## src/rtl/cnn_addrgen_pkg.sv

```systemverilog
// Shared types and elaboration helpers for the CNN address generators.
package cnn_addrgen_pkg;

  typedef enum logic [1:0] {
    IDLE = 2'd0,
    RUN  = 2'd1,
    DONE = 2'd2
  } state_t;

  // Bits needed to count 0..value-1, never less than one bit.
  function automatic int clog2(input int value);
    int bits;
    bits = 1;
    while ((1 << bits) < value) bits++;
    return bits;
  endfunction

  // Output map side for a square input map.
  function automatic int calc_out_w(input int w, input int k, input int s, input int p);
    return (w + 2 * p - k) / s + 1;
  endfunction

  // Two taps per beat, so an odd tap count leaves a half-empty final pair.
  function automatic int calc_pairs(input int taps);
    return (taps + 1) / 2;
  endfunction

endpackage

```

## src/rtl/conv_tap_addr.sv

```systemverilog
// Maps one kernel tap of one output pixel to a feature-memory address,
// flagging taps that fall into the zero-padding border.
module conv_tap_addr
  import cnn_addrgen_pkg::*;
#(
  parameter int ADDR_WIDTH = 12,
  parameter int W          = 16,
  parameter int K          = 5,
  parameter int S          = 1,
  parameter int P          = 0,
  parameter int OB         = 4,
  parameter int KB         = 3,
  parameter int GB         = 1
) (
  input  logic [OB-1:0]         i,
  input  logic [OB-1:0]         j,
  input  logic [KB-1:0]         km,
  input  logic [KB-1:0]         kn,
  input  logic [GB-1:0]         g,
  output logic [ADDR_WIDTH-1:0] addr,
  output logic                  pad
);

  localparam int OUT_W   = calc_out_w(W, K, S, P);
  localparam int CH_SIZE = W * W;
  localparam int CW      = clog2(OUT_W * S + K + W + P + 1) + 1;
  localparam logic signed [CW-1:0] W_S = CW'(W);

  logic signed [CW-1:0] r;
  logic signed [CW-1:0] c;

  // Signed row/column of the tap, then the border test and linear address.
  always_comb begin
    r = CW'(i) * CW'(S) + CW'(km) - CW'(P);
    c = CW'(j) * CW'(S) + CW'(kn) - CW'(P);
    pad = r[CW-1] || (r >= W_S) || c[CW-1] || (c >= W_S);
    addr = '0;
    if (!pad) begin
      addr = ADDR_WIDTH'(g) * ADDR_WIDTH'(CH_SIZE)
           + ADDR_WIDTH'(r) * ADDR_WIDTH'(W)
           + ADDR_WIDTH'(c);
    end
  end

endmodule

```

## src/rtl/conv_pair_addrgen_param.sv

```systemverilog
// Sliding-window read-address generator: two kernel taps per beat for a
// dual-port feature RAM, swept over channel groups, output pixels and passes.
module conv_pair_addrgen_param
  import cnn_addrgen_pkg::*;
#(
  parameter int ADDR_WIDTH       = 12,
  parameter int IN_FEATURE_WIDTH = 16,
  parameter int KERNEL_WIDTH     = 5,
  parameter int STRIDE           = 1,
  parameter int PAD              = 0,
  parameter int NUM_IN_CH        = 4,
  parameter int IFMAP_PAR        = 2,
  parameter int NUM_OUT_PASS     = 1
) (
  input  logic                                     clk,
  input  logic                                     reset,
  input  logic                                     start,
  input  logic                                     out_ready,
  output logic                                     out_valid,
  output logic [ADDR_WIDTH-1:0]                    addr_a,
  output logic [ADDR_WIDTH-1:0]                    addr_b,
  output logic                                     pad_a,
  output logic                                     pad_b,
  output logic                                     b_en,
  output logic                                     win_last,
  output logic [clog2(NUM_IN_CH/IFMAP_PAR)-1:0]    ch_grp,
  output logic                                     busy,
  output logic                                     done
);

  localparam int G        = NUM_IN_CH / IFMAP_PAR;
  localparam int OUT_W    = calc_out_w(IN_FEATURE_WIDTH, KERNEL_WIDTH, STRIDE, PAD);
  localparam int TAPS     = KERNEL_WIDTH * KERNEL_WIDTH;
  localparam int PAIRS    = calc_pairs(TAPS);
  localparam int CH_SIZE  = IN_FEATURE_WIDTH * IN_FEATURE_WIDTH;
  localparam bit ODD_TAPS = (TAPS % 2) == 1;
  localparam int PB = clog2(PAIRS);
  localparam int GB = clog2(G);
  localparam int OB = clog2(OUT_W);
  localparam int QB = clog2(NUM_OUT_PASS);
  localparam int KB = clog2(KERNEL_WIDTH + 1);
  localparam logic [KB:0] K_EXT = (KB+1)'(KERNEL_WIDTH);
  localparam logic [KB:0] TWO   = (KB+1)'(2);

  if (64'(G) * 64'(CH_SIZE) > (64'd1 << ADDR_WIDTH)) begin : g_addr_space_check
    $error("feature memory does not fit in ADDR_WIDTH bits");
  end

  state_t state, state_next;
  logic [PB-1:0] p;
  logic [GB-1:0] g;
  logic [OB-1:0] j;
  logic [OB-1:0] i;
  logic [QB-1:0] q;
  logic [KB-1:0] km, kn;
  logic [KB-1:0] km_b, kn_b;
  logic [KB:0]   kn_plus2;
  logic last_p, last_g, last_j, last_i, last_q, final_beat, fire, b_exists;
  logic [ADDR_WIDTH-1:0] tap_addr_a, tap_addr_b;
  logic tap_pad_a, tap_pad_b;

  // Loop-end flags, the handshake, and the B tap as the successor of the A tap.
  always_comb begin
    last_p     = p == PB'(PAIRS - 1);
    last_g     = g == GB'(G - 1);
    last_j     = j == OB'(OUT_W - 1);
    last_i     = i == OB'(OUT_W - 1);
    last_q     = q == QB'(NUM_OUT_PASS - 1);
    final_beat = last_p && last_g && last_j && last_i && last_q;
    fire       = (state == RUN) && out_ready;
    b_exists   = !(ODD_TAPS && last_p);
    kn_plus2   = {1'b0, kn} + TWO;
    if (kn == KB'(KERNEL_WIDTH - 1)) begin
      kn_b = '0;
      km_b = km + KB'(1);
    end else begin
      kn_b = kn + KB'(1);
      km_b = km;
    end
  end

  // State register.
  always_ff @(posedge clk) begin
    if (!reset) state <= IDLE;
    else        state <= state_next;
  end

  // Next state: start is only honoured from IDLE, DONE is a single cycle.
  always_comb begin
    state_next = state;
    case (state)
      IDLE:    if (start) state_next = RUN;
      RUN:     if (fire && final_beat) state_next = DONE;
      DONE:    state_next = IDLE;
      default: state_next = IDLE;
    endcase
  end

  // Nested loop counters; the A tap row/column steps by two taps without a divider.
  always_ff @(posedge clk) begin
    if (!reset || state != RUN) begin
      p  <= '0;
      g  <= '0;
      j  <= '0;
      i  <= '0;
      q  <= '0;
      km <= '0;
      kn <= '0;
    end else if (fire) begin
      if (last_p) begin
        p  <= '0;
        km <= '0;
        kn <= '0;
        if (last_g) begin
          g <= '0;
          if (last_j) begin
            j <= '0;
            if (last_i) begin
              i <= '0;
              q <= last_q ? '0 : q + QB'(1);
            end else begin
              i <= i + OB'(1);
            end
          end else begin
            j <= j + OB'(1);
          end
        end else begin
          g <= g + GB'(1);
        end
      end else begin
        p <= p + PB'(1);
        if (kn_plus2 >= K_EXT) begin
          kn <= KB'(kn_plus2 - K_EXT);
          km <= km + KB'(1);
        end else begin
          kn <= KB'(kn_plus2);
        end
      end
    end
  end

  conv_tap_addr #(
    .ADDR_WIDTH(ADDR_WIDTH), .W(IN_FEATURE_WIDTH), .K(KERNEL_WIDTH),
    .S(STRIDE), .P(PAD), .OB(OB), .KB(KB), .GB(GB)
  ) u_tap_a (
    .i(i), .j(j), .km(km), .kn(kn), .g(g), .addr(tap_addr_a), .pad(tap_pad_a)
  );

  conv_tap_addr #(
    .ADDR_WIDTH(ADDR_WIDTH), .W(IN_FEATURE_WIDTH), .K(KERNEL_WIDTH),
    .S(STRIDE), .P(PAD), .OB(OB), .KB(KB), .GB(GB)
  ) u_tap_b (
    .i(i), .j(j), .km(km_b), .kn(kn_b), .g(g), .addr(tap_addr_b), .pad(tap_pad_b)
  );

  // Beat outputs are only non-zero while running; the missing B tap reads as zero.
  always_comb begin
    out_valid = 1'b0;
    addr_a    = '0;
    addr_b    = '0;
    pad_a     = 1'b0;
    pad_b     = 1'b0;
    b_en      = 1'b0;
    win_last  = 1'b0;
    ch_grp    = '0;
    busy      = state != IDLE;
    done      = state == DONE;
    if (state == RUN) begin
      out_valid = 1'b1;
      addr_a    = tap_addr_a;
      pad_a     = tap_pad_a;
      b_en      = b_exists;
      addr_b    = b_exists ? tap_addr_b : '0;
      pad_b     = b_exists && tap_pad_b;
      win_last  = last_p && last_g;
      ch_grp    = g;
    end
  end

endmodule

```

## config.mk

```make
export PLATFORM = asap7
export DESIGN_NAME = conv_pair_addrgen_param
export DESIGN_NICKNAME = d
export VERILOG_FILES = /design/src/rtl/cnn_addrgen_pkg.sv /design/src/rtl/conv_tap_addr.sv /design/src/rtl/conv_pair_addrgen_param.sv
export SDC_FILE = /design/constraint.sdc
export NUM_CORES = 1
export LEC_CHECK = 0
export BUFFER_PORTS_ARGS = -buffer_cell BUFx4_ASAP7_75t_R
export CORE_MARGIN = 1
export CORE_UTILIZATION = 53
export CORNER = TC
export CTS_BUF_LIST = BUFx4_ASAP7_75t_R
export CTS_CLUSTER_DIAMETER = 20
export DETAILED_ROUTE_END_ITERATION = 8
export PLACE_DENSITY = 0.79
export SYNTH_ARGS = -nofsm -noshare
export SYNTH_HDL_FRONTEND = slang
export SYNTH_HIERARCHICAL = 1
export SYNTH_MINIMUM_KEEP_SIZE = 0
export SYNTH_SLANG_ARGS = --single-unit
```

## constraint.sdc

```tcl
# times in ps, capacitances in fF
create_clock -name clk -period 400 [get_ports clk]
set_input_delay 40 -clock clk [delete_from_list [all_inputs] [get_ports clk]]
set_output_delay 40 -clock clk [all_outputs]
set_load 2 [all_outputs]
```

## asap7_excerpts/config.mk

```make
# Excerpt of asap7/config.mk
# A value set with ?= is a default, which the design's own settings replace.
export DONT_USE_CELLS          = *x1p*_ASAP7* *xp*_ASAP7*
export DONT_USE_CELLS          += SDF* ICG*
export PLACE_DENSITY ?= 0.60
export MIN_ROUTING_LAYER       ?= M2
export MIN_CLK_ROUTING_LAYER   ?= M4
export MAX_ROUTING_LAYER       ?= M7
```

## asap7_excerpts/tech.lef

```lef
# Excerpt of asap7/lef/asap7_tech_1x_201209.lef
LAYER M1
  TYPE ROUTING ;
  DIRECTION VERTICAL ;
  PITCH 0.036 ;
  WIDTH 0.018 ;
END M1
LAYER M2
  TYPE ROUTING ;
  DIRECTION HORIZONTAL ;
  WIDTH 0.018 ;
  PITCH 0.045 0.036 ;
END M2
LAYER M3
  TYPE ROUTING ;
  DIRECTION VERTICAL ;
  PITCH 0.036 ;
  WIDTH 0.018 ;
END M3
LAYER M4
  TYPE ROUTING ;
  DIRECTION HORIZONTAL ;
  PITCH 0.048 ;
  WIDTH 0.024 ;
END M4
LAYER M5
  TYPE ROUTING ;
  DIRECTION VERTICAL ;
  PITCH 0.048 ;
  WIDTH 0.024 ;
END M5
LAYER M6
  TYPE ROUTING ;
  DIRECTION HORIZONTAL ;
  PITCH 0.064 ;
  WIDTH 0.032 ;
END M6
LAYER M7
  TYPE ROUTING ;
  DIRECTION VERTICAL ;
  PITCH 0.064 ;
  WIDTH 0.032 ;
  TYPE ROUTING ;
  DIRECTION VERTICAL ;
END M7
# Excerpt of asap7/lef/asap7sc7p5t_28_R_1x_220121a.lef
SITE asap7sc7p5t
  CLASS CORE ;
  SIZE 0.054 BY 0.270 ;
END asap7sc7p5t
```

## asap7_excerpts/setRC.tcl

```tcl
# Excerpt of asap7/setRC.tcl
# kohm/um and fF/um, for estimates until the routed wires are extracted.
set_layer_rc -layer M2 -resistance 4.62311E-02 -capacitance 1.84542E-01
set_layer_rc -layer M3 -resistance 3.63251E-02 -capacitance 1.53955E-01
set_layer_rc -layer M4 -resistance 2.03083E-02 -capacitance 1.89434E-01
set_layer_rc -layer M5 -resistance 1.93005E-02 -capacitance 1.71593E-01
set_layer_rc -layer M6 -resistance 1.18619E-02 -capacitance 1.76146E-01
set_layer_rc -layer M7 -resistance 1.25311E-02 -capacitance 1.47030E-01
set_wire_rc -signal -resistance 3.23151E-02 -capacitance 1.73323E-01
set_wire_rc -clock -resistance 5.13971E-02 -capacitance 1.44549E-01
```

## asap7_excerpts/cells.lib

```liberty
/* An excerpt, not the whole library; the values are those that the flow read. It holds, for a
   selection of cell families, the type with the most instances after synthesis of run 1. Some cells
   of the worst setup path after layout of run 1 are included. Some of that path's arcs have their
   delay table, with only the index points near the path's slews and loads. Where several tables fit
   an arc's edges, the slowest sets its delay; tables that set no delay on this path are left out.
   The other tables are samples, cut to their first index points. All files have the units and
   conditions of the first. Other cells, attributes and tables are omitted. */
/* asap7/lib/NLDM/asap7sc7p5t_INVBUF_RVT_TT_nldm_220122.lib.gz */
library (asap7sc7p5t_INVBUF_RVT_TT_nldm_211120) {
  delay_model : table_lookup;
  capacitive_load_unit (1,ff);
  leakage_power_unit : "1pW";
  time_unit : "1ps";
  voltage_unit : "1V";
  nom_temperature : 25;
  nom_voltage : 0.7;
  operating_conditions (PVT_0P7V_25C) {
    process : 1;
    temperature : 25;
    voltage : 0.7;
  }
  lu_table_template (delay_template_7x7_x1) {
    variable_1 : input_net_transition;
    variable_2 : total_output_net_capacitance;
  }
  cell (BUFx2_ASAP7_75t_R) {
    area : 0.0729;
    leakage_power () {
      value : 136.426;
    }
    pin (Y) {
      direction : output;
      function : "A";
    }
    pin (A) {
      direction : input;
      capacitance : 0.534279;
    }
  }
  cell (BUFx4f_ASAP7_75t_R) {
    area : 0.11664;
    pin (Y) {
      direction : output;
      function : "A";
      timing () {
        related_pin : "A";
        timing_sense : positive_unate;
        timing_type : combinational;
        cell_rise (delay_template_7x7_x1) {
          index_1 ("10, 20");
          index_2 ("2.88, 5.76, 11.52");
          values ( \
            "18.1406, 21.4667, 27.5154", \
            "21.4466, 24.7324, 30.7449" \
          );
        }
      }
    }
    pin (A) {
      direction : input;
      capacitance : 1.00419;
    }
  }
  cell (INVx1_ASAP7_75t_R) {
    area : 0.04374;
    leakage_power () {
      value : 51.1588;
    }
    pin (Y) {
      direction : output;
      function : "!A";
      timing () {
        related_pin : "A";
        timing_sense : negative_unate;
        timing_type : combinational;
        cell_fall (delay_template_7x7_x1) {
          index_1 ("20, 40");
          index_2 ("0.72, 1.44, 2.88, 5.76");
          values ( \
            "10.1061, 13.3743, 18.4017, 27.697", \
            "13.269, 17.8226, 24.5832, 35.049" \
          );
        }
      }
    }
    pin (A) {
      direction : input;
      capacitance : 0.619928;
    }
  }
}
/* asap7/lib/NLDM/asap7sc7p5t_OA_RVT_TT_nldm_211120.lib.gz */
library (asap7sc7p5t_OA_RVT_TT_nldm_211120) {
  lu_table_template (delay_template_7x7_x1) {
    variable_1 : input_net_transition;
    variable_2 : total_output_net_capacitance;
  }
  cell (OA211x2_ASAP7_75t_R) {
    area : 0.11664;
    pin (Y) {
      direction : output;
      function : "(A1 * B * C) + (A2 * B * C)";
      timing () {
        related_pin : "C";
        timing_sense : positive_unate;
        timing_type : combinational;
        when : "(A1 * !A2 * B)";
        cell_rise (delay_template_7x7_x1) {
          index_1 ("20, 40");
          index_2 ("1.44, 2.88, 5.76");
          values ( \
            "30.1584, 34.3029, 41.2192", \
            "33.4002, 37.5604, 44.5144" \
          );
        }
      }
    }
    pin (A1) {
      direction : input;
      capacitance : 0.488092;
    }
    pin (A2) {
      direction : input;
      capacitance : 0.516908;
    }
    pin (B) {
      direction : input;
      capacitance : 0.393812;
    }
    pin (C) {
      direction : input;
      capacitance : 0.404454;
    }
  }
}
/* asap7/lib/NLDM/asap7sc7p5t_SEQ_RVT_TT_nldm_220123.lib */
library (asap7sc7p5t_SEQ_RVT_TT_nldm_220123) {
  power_lut_template (passive_power_template_7x1) {
    variable_1 : input_transition_time;
  }
  cell (DFFHQNx1_ASAP7_75t_R) {
    area : 0.2916;
    leakage_power () {
      value : 229.737;
    }
    pin (QN) {
      direction : output;
      function : "IQN";
    }
    pin (CLK) {
      direction : input;
      capacitance : 0.474736;
      internal_power () {
        when : "(!D * !QN)";
        fall_power (passive_power_template_7x1) {
          index_1 ("5, 10");
          values ( \
            "0.573837, 0.570405" \
          );
        }
      }
    }
    pin (D) {
      direction : input;
      capacitance : 0.558822;
    }
    ff (IQN,IQNN) {
      clocked_on : "CLK";
      next_state : "!D";
    }
  }
}
/* asap7/lib/NLDM/asap7sc7p5t_SIMPLE_RVT_TT_nldm_211120.lib.gz */
library (asap7sc7p5t_SIMPLE_RVT_TT_nldm_211120) {
  lu_table_template (delay_template_7x7_x1) {
    variable_1 : input_net_transition;
    variable_2 : total_output_net_capacitance;
  }
  cell (AND3x1_ASAP7_75t_R) {
    area : 0.08748;
    leakage_power () {
      value : 100.76;
    }
    pin (Y) {
      direction : output;
      function : "(A * B * C)";
      timing () {
        related_pin : "A";
        timing_sense : positive_unate;
        timing_type : combinational;
        cell_rise (delay_template_7x7_x1) {
          index_1 ("10, 20");
          index_2 ("0.72, 1.44");
          values ( \
            "23.199, 27.0287", \
            "26.0651, 29.7847" \
          );
        }
      }
    }
    pin (A) {
      direction : input;
      capacitance : 0.589755;
    }
    pin (B) {
      direction : input;
      capacitance : 0.553015;
    }
    pin (C) {
      direction : input;
      capacitance : 0.55229;
    }
  }
  cell (FAx1_ASAP7_75t_R) {
    area : 0.20412;
    pin (CON) {
      direction : output;
      function : "(!A * !B) + (!A * !CI) + (!B * !CI)";
      timing () {
        related_pin : "B";
        timing_sense : negative_unate;
        timing_type : combinational;
        when : "(!A * CI)";
        cell_rise (delay_template_7x7_x1) {
          index_1 ("5, 10, 20");
          index_2 ("0.72, 1.44");
          values ( \
            "20.7294, 26.5292", \
            "22.0323, 27.8644", \
            "25.1712, 31.0582" \
          );
        }
      }
    }
    pin (SN) {
      direction : output;
      function : "(A * B * !CI) + (A * !B * CI) + (!A * B * CI) + (!A * !B * !CI)";
    }
    pin (A) {
      direction : input;
      capacitance : 1.82696;
    }
    pin (B) {
      direction : input;
      capacitance : 1.99671;
    }
    pin (CI) {
      direction : input;
      capacitance : 1.49446;
    }
  }
  cell (OR3x1_ASAP7_75t_R) {
    area : 0.08748;
    pin (Y) {
      direction : output;
      function : "(A) + (B) + (C)";
      timing () {
        related_pin : "C";
        timing_sense : positive_unate;
        timing_type : combinational;
        cell_fall (delay_template_7x7_x1) {
          index_1 ("5, 10, 20, 40");
          index_2 ("0.72, 1.44, 2.88, 5.76");
          values ( \
            "27.9606, 31.5357, 37.4773, 47.77", \
            "29.074, 32.6708, 38.621, 48.8835", \
            "31.1625, 34.7543, 40.6799, 50.9759", \
            "34.8504, 38.4776, 44.4442, 54.7112" \
          );
        }
      }
    }
    pin (A) {
      direction : input;
      capacitance : 0.591509;
    }
    pin (B) {
      direction : input;
      capacitance : 0.553062;
    }
    pin (C) {
      direction : input;
      capacitance : 0.553348;
    }
  }
}
```

# The excerpt's cells in the synthesized netlist of run 1
synth_cell_usage:
  columns: ["cell", "count", "area_um2"]
  rows:
  - ["AND3x1", 56, 4.899]
  - ["INVx1", 38, 1.662]
  - ["DFFHQNx1", 21, 6.124]
  - ["BUFx2", 15, 1.094]
  - ["OR3x1", 10, 0.875]
  - ["FAx1", 8, 1.633]
  - ["OA211x2", 6, 0.700]
  - ["other types (20)", 98, 10.191]
  - ["all cells", 252, 27.177]

# Cell delays on the worst setup path of the routed design of run 1
# With extracted wires. A load is pins plus wire; the timer also models wire resistance, so a delay can differ from the table's value at that load.
layout_path_start:
  path_type: "register to output"
  launch_clock_arrival_ps: 51.4
layout_path_arcs:
  columns: ["cell", "pins", "edges", "wire_delay_in_ps", "in_slew_ps", "fanout", "output_load_fF", "cell_delay_ps"]
  rows:
  - ["DFFHQNx1", "CLK->QN", "rise->rise", 0.0, 23.8, 2, 1.88, 60.2]
  - ["INVx2", "A->Y", "rise->fall", 0.1, 28.8, 2, 1.29, 10.5]
  - ["OR3x1", "C->Y", "fall->fall", 0.1, 11.0, 4, 3.08, 39.5]
  - ["OR3x1", "C->Y", "fall->fall", 0.2, 28.4, 2, 1.23, 35.2]
  - ["AND2x2", "B->Y", "fall->fall", 0.1, 16.0, 1, 2.15, 24.3]
  - ["FAx1", "B->CON", "fall->rise", 0.2, 12.6, 1, 0.66, 22.3]
  - ["INVx1", "A->Y", "rise->fall", 0.0, 36.3, 1, 1.62, 17.7]
  - ["FAx1", "CI->CON", "fall->rise", 0.1, 19.9, 1, 1.27, 27.5]
  - ["INVx2", "A->Y", "rise->fall", 0.1, 46.8, 3, 4.60, 22.5]
  - ["NAND2x2", "A->Y", "fall->rise", 0.3, 27.6, 5, 3.16, 21.8]
  - ["OA211x2", "C->Y", "rise->rise", 0.2, 31.8, 1, 0.62, 29.7]
  - ["AND3x1", "A->Y", "rise->rise", 0.0, 12.3, 1, 1.04, 25.5]
  - ["BUFx4f", "A->Y", "rise->rise", 0.1, 18.1, 1, 2.14, 19.9]
layout_path_end:
  t_arrival_ps: 409.6
  required_time_ps: 360.0
  path_slack_ps: -49.6

==> results.yml, run 1 <==
power:
  max-vdd-ir-drop_mv: 1.265
  leakage_uw: 0.03641
  p_per_area_nw_per_um2: 3604
run_status:
  violations: "setup timing"
  outcome: "finished, violations left"
worst_hold_path:
  min_path_type: "input port to flip-flop"
floorplan:
  fp.dieW_um: 9.160
  ios: 36
  row_count: 26
  core-area_um2: 50.04
  start_util_pct: 54.31
  die_area_um2: 83.91
  die_h_um: 9.160
logic_synthesis:
  async_flop_share_pct: 0
  syn_area_per_cell_um2: 0.1078
  yosysSeqAreaShare_pct: 22.53
  ys_seq_elements: 21
  ys.flop_type: "DFFHQNx1"
  yosysWarnings: 34
  syn_area_um2: 27.18
  synth_cell_types: 27
  netlist_instances: 252
cells_and_area:
  num_antenna_cells: 0
  area_delta_synth_final_pct: 20.01
  drive_gt1_share_pct: 35.76
  final_nets: 301
  design_area_um2: 32.62
  fill_cells: 303
critical_path:
  required_ps: 360
  crit_arrival_ps: 410
  path_cells: "INVx2, OR3x1, OR3x1, AND2x2, FAx1, INVx1, FAx1, INVx2, NAND2x2, OA211x2, AND3x1, BUFx4f"
  rrSetupSlack_ps: 83
  crit_fanout: 5
  slowest_delay_ps: 60
  reg2reg_from: "p[0]$_SDFFE_PP0P_"
  crit_path_end_kind: "output pin"
  r2r_end: "km[2]$_SDFFE_PP0P_"
  endpoint: "addr_b[3]"
  cp-start-kind: "flip-flop"
  rr_worst_depth: 5
  cpMaxStageDelayCell: "DFFHQNx1"
  worstSetupPathType: "flip-flop to output pin"
  worstSetupStartpoint: "kn[1]$_SDFFE_PP0P_"
global_routing:
  grt_use_total_pct: 7.590
  overflow: 0
  first_global_vias: 1952
  grt_max_degree: 27
  grt_pass1_wl_um: 862
sta:
  setup_viol: 19
  worstMarginPinSlew_ps: 183.1
  worst_slack_ps: -49.60
  fin_worst_skew_ps: 3.868
  rsz0062_at_grt: "true"
  timing.final.crit_share_pct: 112.4
  report.final.slew_viol_count: 0
  hold_violations: 0
  fmax_mhz: 2224
  min_period_ps: 449.6
  slew_headroom_pct: 42.78
place:
  place_area_um2: 31.73
  place_ws_ps: -1.756
  place.gp.congestion: 0.5098
  io_buffers: 29
  post-dp-hpwl_um: 397.9
routing:
  via_count: 2228
  post_drt_wl_per_cell_um: 1.526
  drt_iter0_drc: 60
  drc: 0
  viasPerCell: 6.553
  ant_nets: 0
  wl_um: 519
  firstDrtPassIters: 2
clocking:
  clk_latency_ps: 53
  cts_buffer_depth: 2
  clkSinkCount: 21
  cts_tree: "done"
  clkTransAtPathRegs_ps: 24
  cts_max_level: 1
  cts_buffers: 3
  cts_root_buffer: "BUFx4"
flow_run:
  cap_viol_max_count: 0
-- synth_stat cells (3+ instances only) --
| library cell | n | area [µm²] |
|---|---|---|
| XOR2x2 | 5 | 0.8019 |
| OR5x1 | 5 | 0.5832 |
| AOI21x1 | 3 | 0.3499 |
| NOR2x1 | 10 | 0.8748 |
| FAx1 | 8 | 1.633 |
| XNOR2x2 | 4 | 0.6415 |
| AND2x2 | 15 | 1.312 |
| NAND2x1 | 10 | 0.8748 |
| INVx1 | 38 | 1.662 |
| OA211x2 | 6 | 0.6998 |
| OAI21x1 | 4 | 0.4666 |
| OR2x2 | 5 | 0.4374 |
| BUFx2 | 15 | 1.094 |
| AND3x1 | 56 | 4.899 |
| OR3x1 | 10 | 0.8748 |
| DFFHQNx1 | 21 | 6.124 |
| AO21x1 | 8 | 0.6998 |
| OR4x1 | 4 | 0.4082 |
| OA21x2 | 11 | 1.123 |
-- layout make-up --
cell class,count,area (µm²),share of cell area [%]
multi-input combinational,173,18.08,55.43
sequential,21,6.124,18.78
timing repair buffer,43,4.330,13.28
inverter,41,1.895,5.811
tap,52,1.516,4.649
clock buffer,4,0.4082,1.252
tie,6,0.2624,0.8046
-- layer usage --
metal	global-route usage [%]	wire (µm)
M2	18.18	207
M5	1.652	9
M6	0	0
M7	0	0
M4	1.485	43
M3	15.23	259
-- logic make-up (layout without fill, tap and decap cells) --
group | count (synthesis) | in the layout | share of synthesized area, %
buf+inv | 57 | 88 | 11.37
xor+xnor | 9 | 9 | 5.311
fa+ha+maj | 8 | 8 | 6.009
simple gates | 119 | 120 | 39.70
other cells | 2 | 6 | 0.3219
flops | 21 | 21 | 22.53
compound gates | 36 | 36 | 14.75
-- registers in the layout, summed over array words and instances, names as in the netlist --
signal and cells:
g 1, state 2, i 4, j 4, p 4, kn 3
km 3
-- worst max-delay path: cells and delay by family (launching register included) --
family                     cells  cell delay, ps
buffers and inverters          4              71
AOI/OAI and AO/OA              1              30
adders and majority gates      2              50
DFF                            1              60
and+or+nand+nor                5             146
-- stage by stage --
step	TNS (ps)	power, µW	hold WS, ps	util, %	std cells
global route	-928.9	120.3	29.30	65.18	340
floorplan	0	79.94	60.27	-	256
CTS	-677.6	117.3	29.75	64.48	337
detailed placement	-1.756	83.33	65.75	63.40	333
global placement	0	83.24	65.71	63.40	333
finish	-607.1	117.5	30.30	65.18	340
-- worst min-delay path by stage --
stage,start,to,slack (ps),cells past startpoint
2_1_floorplan,reset,state[0]$_SDFFE_PN0P_,60,2
3_3_place_gp,i[2]$_SDFFE_PP0P_,i[3]$_SDFFE_PP0P_,66,2
3_5_place_dp,i[2]$_SDFFE_PP0P_,i[3]$_SDFFE_PP0P_,66,2
4_1_cts,start,state[0]$_SDFFE_PN0P_,30,3
5_1_grt,start,state[0]$_SDFFE_PN0P_,29,3
6_report,start,state[0]$_SDFFE_PN0P_,30,3
-- placed cells by master (no fill, tap or decap), types with 3 or more instances in the layout --
cell type / count
AND3x1: 56
INVx1: 35
BUFx4: 23
DFFHQNx1: 21
AND2x2: 15
BUFx3: 14
OA21x2: 11
OR3x1: 10
NOR2x1: 10
BUFx4f: 10
NAND2x1: 9
AO21x1: 8
FAx1: 8
OA211x2: 6
TIELOx1: 6
INVx2: 5
XOR2x2: 5
OR5x1: 5
OR2x2: 5
OAI21x1: 4
XNOR2x2: 4
OR4x1: 4
AOI21x1: 3
-- timing repair --
| action | in CTS | in global routing |
|---|---|---|
| setup buffers | 0 | 2 |
| gates cloned | 0 | 1 |
| pin swaps | 1 | 5 |
| resized for setup | 9 | 3 |
| hold buffers | 0 | 0 |
| endpoints found under the setup margin | 19 | 20 |
-- power by group --
part / switching, µW / internal (µW)
logic: 10.0 / 7.35
registers: 1.03 / 62.4
clock network: 18.6 / 18.0
(Power assumes the default switching activity.)
==> inputs of run 2 (changes only) <==
CORE_UTILIZATION = 42   (was 53)
PLACE_DENSITY = 0.65   (was 0.79)
==> run 2 against run 1 <==
The flow still finishes with violations (setup timing). Setup slack worse by 2.7 ps. Largest power group unchanged. Total power shrank 2.7%. Largest cell class unchanged. Global-route usage fell by 1.3 points. Die area rose by 20%. Highest routed layer unchanged. Combinational power barely moved. Sequential share of layout area is 0.067 points higher.
==> results.yml, run 2 (synthesis gave the netlist of run 1 again) <==
critical_path:
  path_delay_family: "simple AND/OR/NAND/NOR gates"
  crit_fanout: 10
  rrSetupSlack_ps: 93
  reg2reg_from: "p[0]$_SDFFE_PP0P_"
  crit_path_end_kind: "output pin"
  rr_worst_depth: 5
  required_ps: 360
  slowest_delay_ps: 61
  cpMaxStageDelayCell: "DFFHQNx1"
  worstSetupPathType: "flip-flop to output pin"
  path_cells: "INVx2, OR3x1, OR3x1, AND2x2, FAx1, INVx1, FAx1, INVx1, NAND2x2, OA211x2, AND3x1, BUFx4f"
  r2r_end: "km[1]$_SDFFE_PP0P_"
  crit_arrival_ps: 412
  path_buf_inv: 4
  cp-start-kind: "flip-flop"
place:
  post-dp-hpwl_um: 407.3
  place.gp.congestion: 0.5294
  place_area_um2: 31.90
  io_buffers: 29
cells_and_area:
  mostFrequentLayoutCells: "AND3x1 (56), INVx1 (36), BUFx4 (22)"
  fin_util_pct: 51.93
  seq_area_um2: 6.124
  fill_cells: 361
  num_antenna_cells: 0
  layout_commonest_cell: "AND3x1"
  area_delta_synth_final_pct: 19.58
  multi_input_area_um2: 17.93
  reg_top3: "i: 4 flops, j: 4 flops, p: 4 flops"
  drive_gt1_share_pct: 34.97
  final_nets: 299
  design_area_um2: 32.50
global_routing:
  overflow: 0
  grt_use_total_pct: 6.270
  grt_pass1_wl_um: 837
  first_global_vias: 1887
  grt_max_degree: 27
clocking:
  cts_buffers: 3
  clkSinkCount: 21
  cts_max_level: 1
  clkTransAtPathRegs_ps: 24
  cts_root_buffer: "BUFx4"
  cts_tree: "done"
  cts_buffer_depth: 2
  clk_latency_ps: 53
floorplan:
  ios: 36
  row_count: 29
  core-area_um2: 62.58
  die_h_um: 10.04
  start_util_pct: 43.43
  die_area_um2: 100.9
  fp.dieW_um: 10.04
sta:
  report.final.slew_viol_count: 0
  worstMarginPinSlew_ps: 173.7
  timing.final.crit_share_pct: 113.1
  hold_ws_ps: 27.12
  worst_slack_ps: -52.27
  fmax_mhz: 2211
  setup_viol: 19
  min_period_ps: 452.3
  fin_worst_skew_ps: 3.475
  hold_violations: 0
  slew_headroom_pct: 45.73
  rsz0062_at_grt: "true"
power:
  p_per_area_nw_per_um2: 3518
  leakage_uw: 0.03598
  max-vdd-ir-drop_mv: 1.244
worst_hold_path:
  hold-path-cell-count: 3
  min_from: "start"
  min_path_type: "input port to flip-flop"
  whs_endpoint: "state[0]$_SDFFE_PN0P_"
routing:
  via_count: 2093
  post_drt_wl_per_cell_um: 1.500
  wl_um: 516
  drt_iter0_drc: 50
  viasPerCell: 6.084
  drc: 0
  ant_nets: 0
  firstDrtPassIters: 3
run_status:
  violations: "setup timing"
  outcome: "finished, violations left"
flow_run:
  cap_viol_max_count: 0
-- run 2: changes by cell type in the layout (fill, tap and decap cells not counted) --
cell     delta
INVx1       +1
BUFx4       -1
NAND2x2     -1
BUFx3       -1
-- run 2: how the worst max path moves through the flow --
stage	startpoint	end	slack (ps)	depth (start not counted)
global placement	kn[0]$_SDFFE_PP0P_	addr_b[3]	2	12
detailed placement	kn[0]$_SDFFE_PP0P_	addr_b[3]	-1	12
finish	kn[0]$_SDFFE_PP0P_	addr_b[3]	-52	12
CTS	kn[0]$_SDFFE_PP0P_	addr_b[0]	-54	12
global route	kn[0]$_SDFFE_PP0P_	addr_b[0]	-71	12
floorplan	kn[0]$_SDFFE_PP0P_	addr_b[3]	0.2	12
-- run 2: report_power, final --
group          switching, µW  internal, µW
clock network           19.2          14.3
logic                   10.0          7.34
registers               1.07          62.4
-- run 2: through the flow --
stage | std cells | setup slack (ps) | TNS, ps | total power (µW)
floorplan | 256 | 0.1545 | 0 | 79.94
global placement | 339 | 2.425 | 0 | 83.47
detailed placement | 339 | -1.297 | -1.297 | 83.58
CTS | 344 | -54.49 | -679.5 | 115.1
global route | 344 | -70.65 | -979.5 | 117.5
finish | 344 | -52.27 | -636.9 | 114.3
-- run 2: area by class of cell --
cell class / instances / share of cell area (%)
tie cells: 6 / 0.8075
clock buffers: 3 / 0.9421
repair buffers: 42 / 13.06
inverters: 41 / 5.787
multi-input cells: 172 / 55.18
flip-flops and latches: 21 / 18.84
clock inverters: 1 / 0.1795
well taps: 58 / 5.204
-- run 2: repair_timing --
item                       CTS  global route
gates cloned                 0             0
resized for setup           10             0
hold buffers                 0             0
setup buffers                1             0
pin swaps                    1             1
setup endpoints to repair   19            20
-- run 2: layer usage --
layer | vias to the layer above | part of all wire [%] | wire (µm) | track usage (%)
M1 | 885 | - | - | -
M5 | 0 | 1.2 | 6 | 0.9787
M2 | 1116 | 44 | 227 | 15.04
M3 | 83 | 47 | 240 | 12.51
M6 | 0 | 0 | 0 | 0
M4 | 9 | 8.1 | 42 | 1.714
M7 | - | 0 | 0 | 0
-- run 2: worst register-to-register path, delay by kind of cell (launching register included) --
kind            cells  stage delay, ps
buf+inv             1              21
flops               1              75
simple gates        1             101
compound gates      3             108
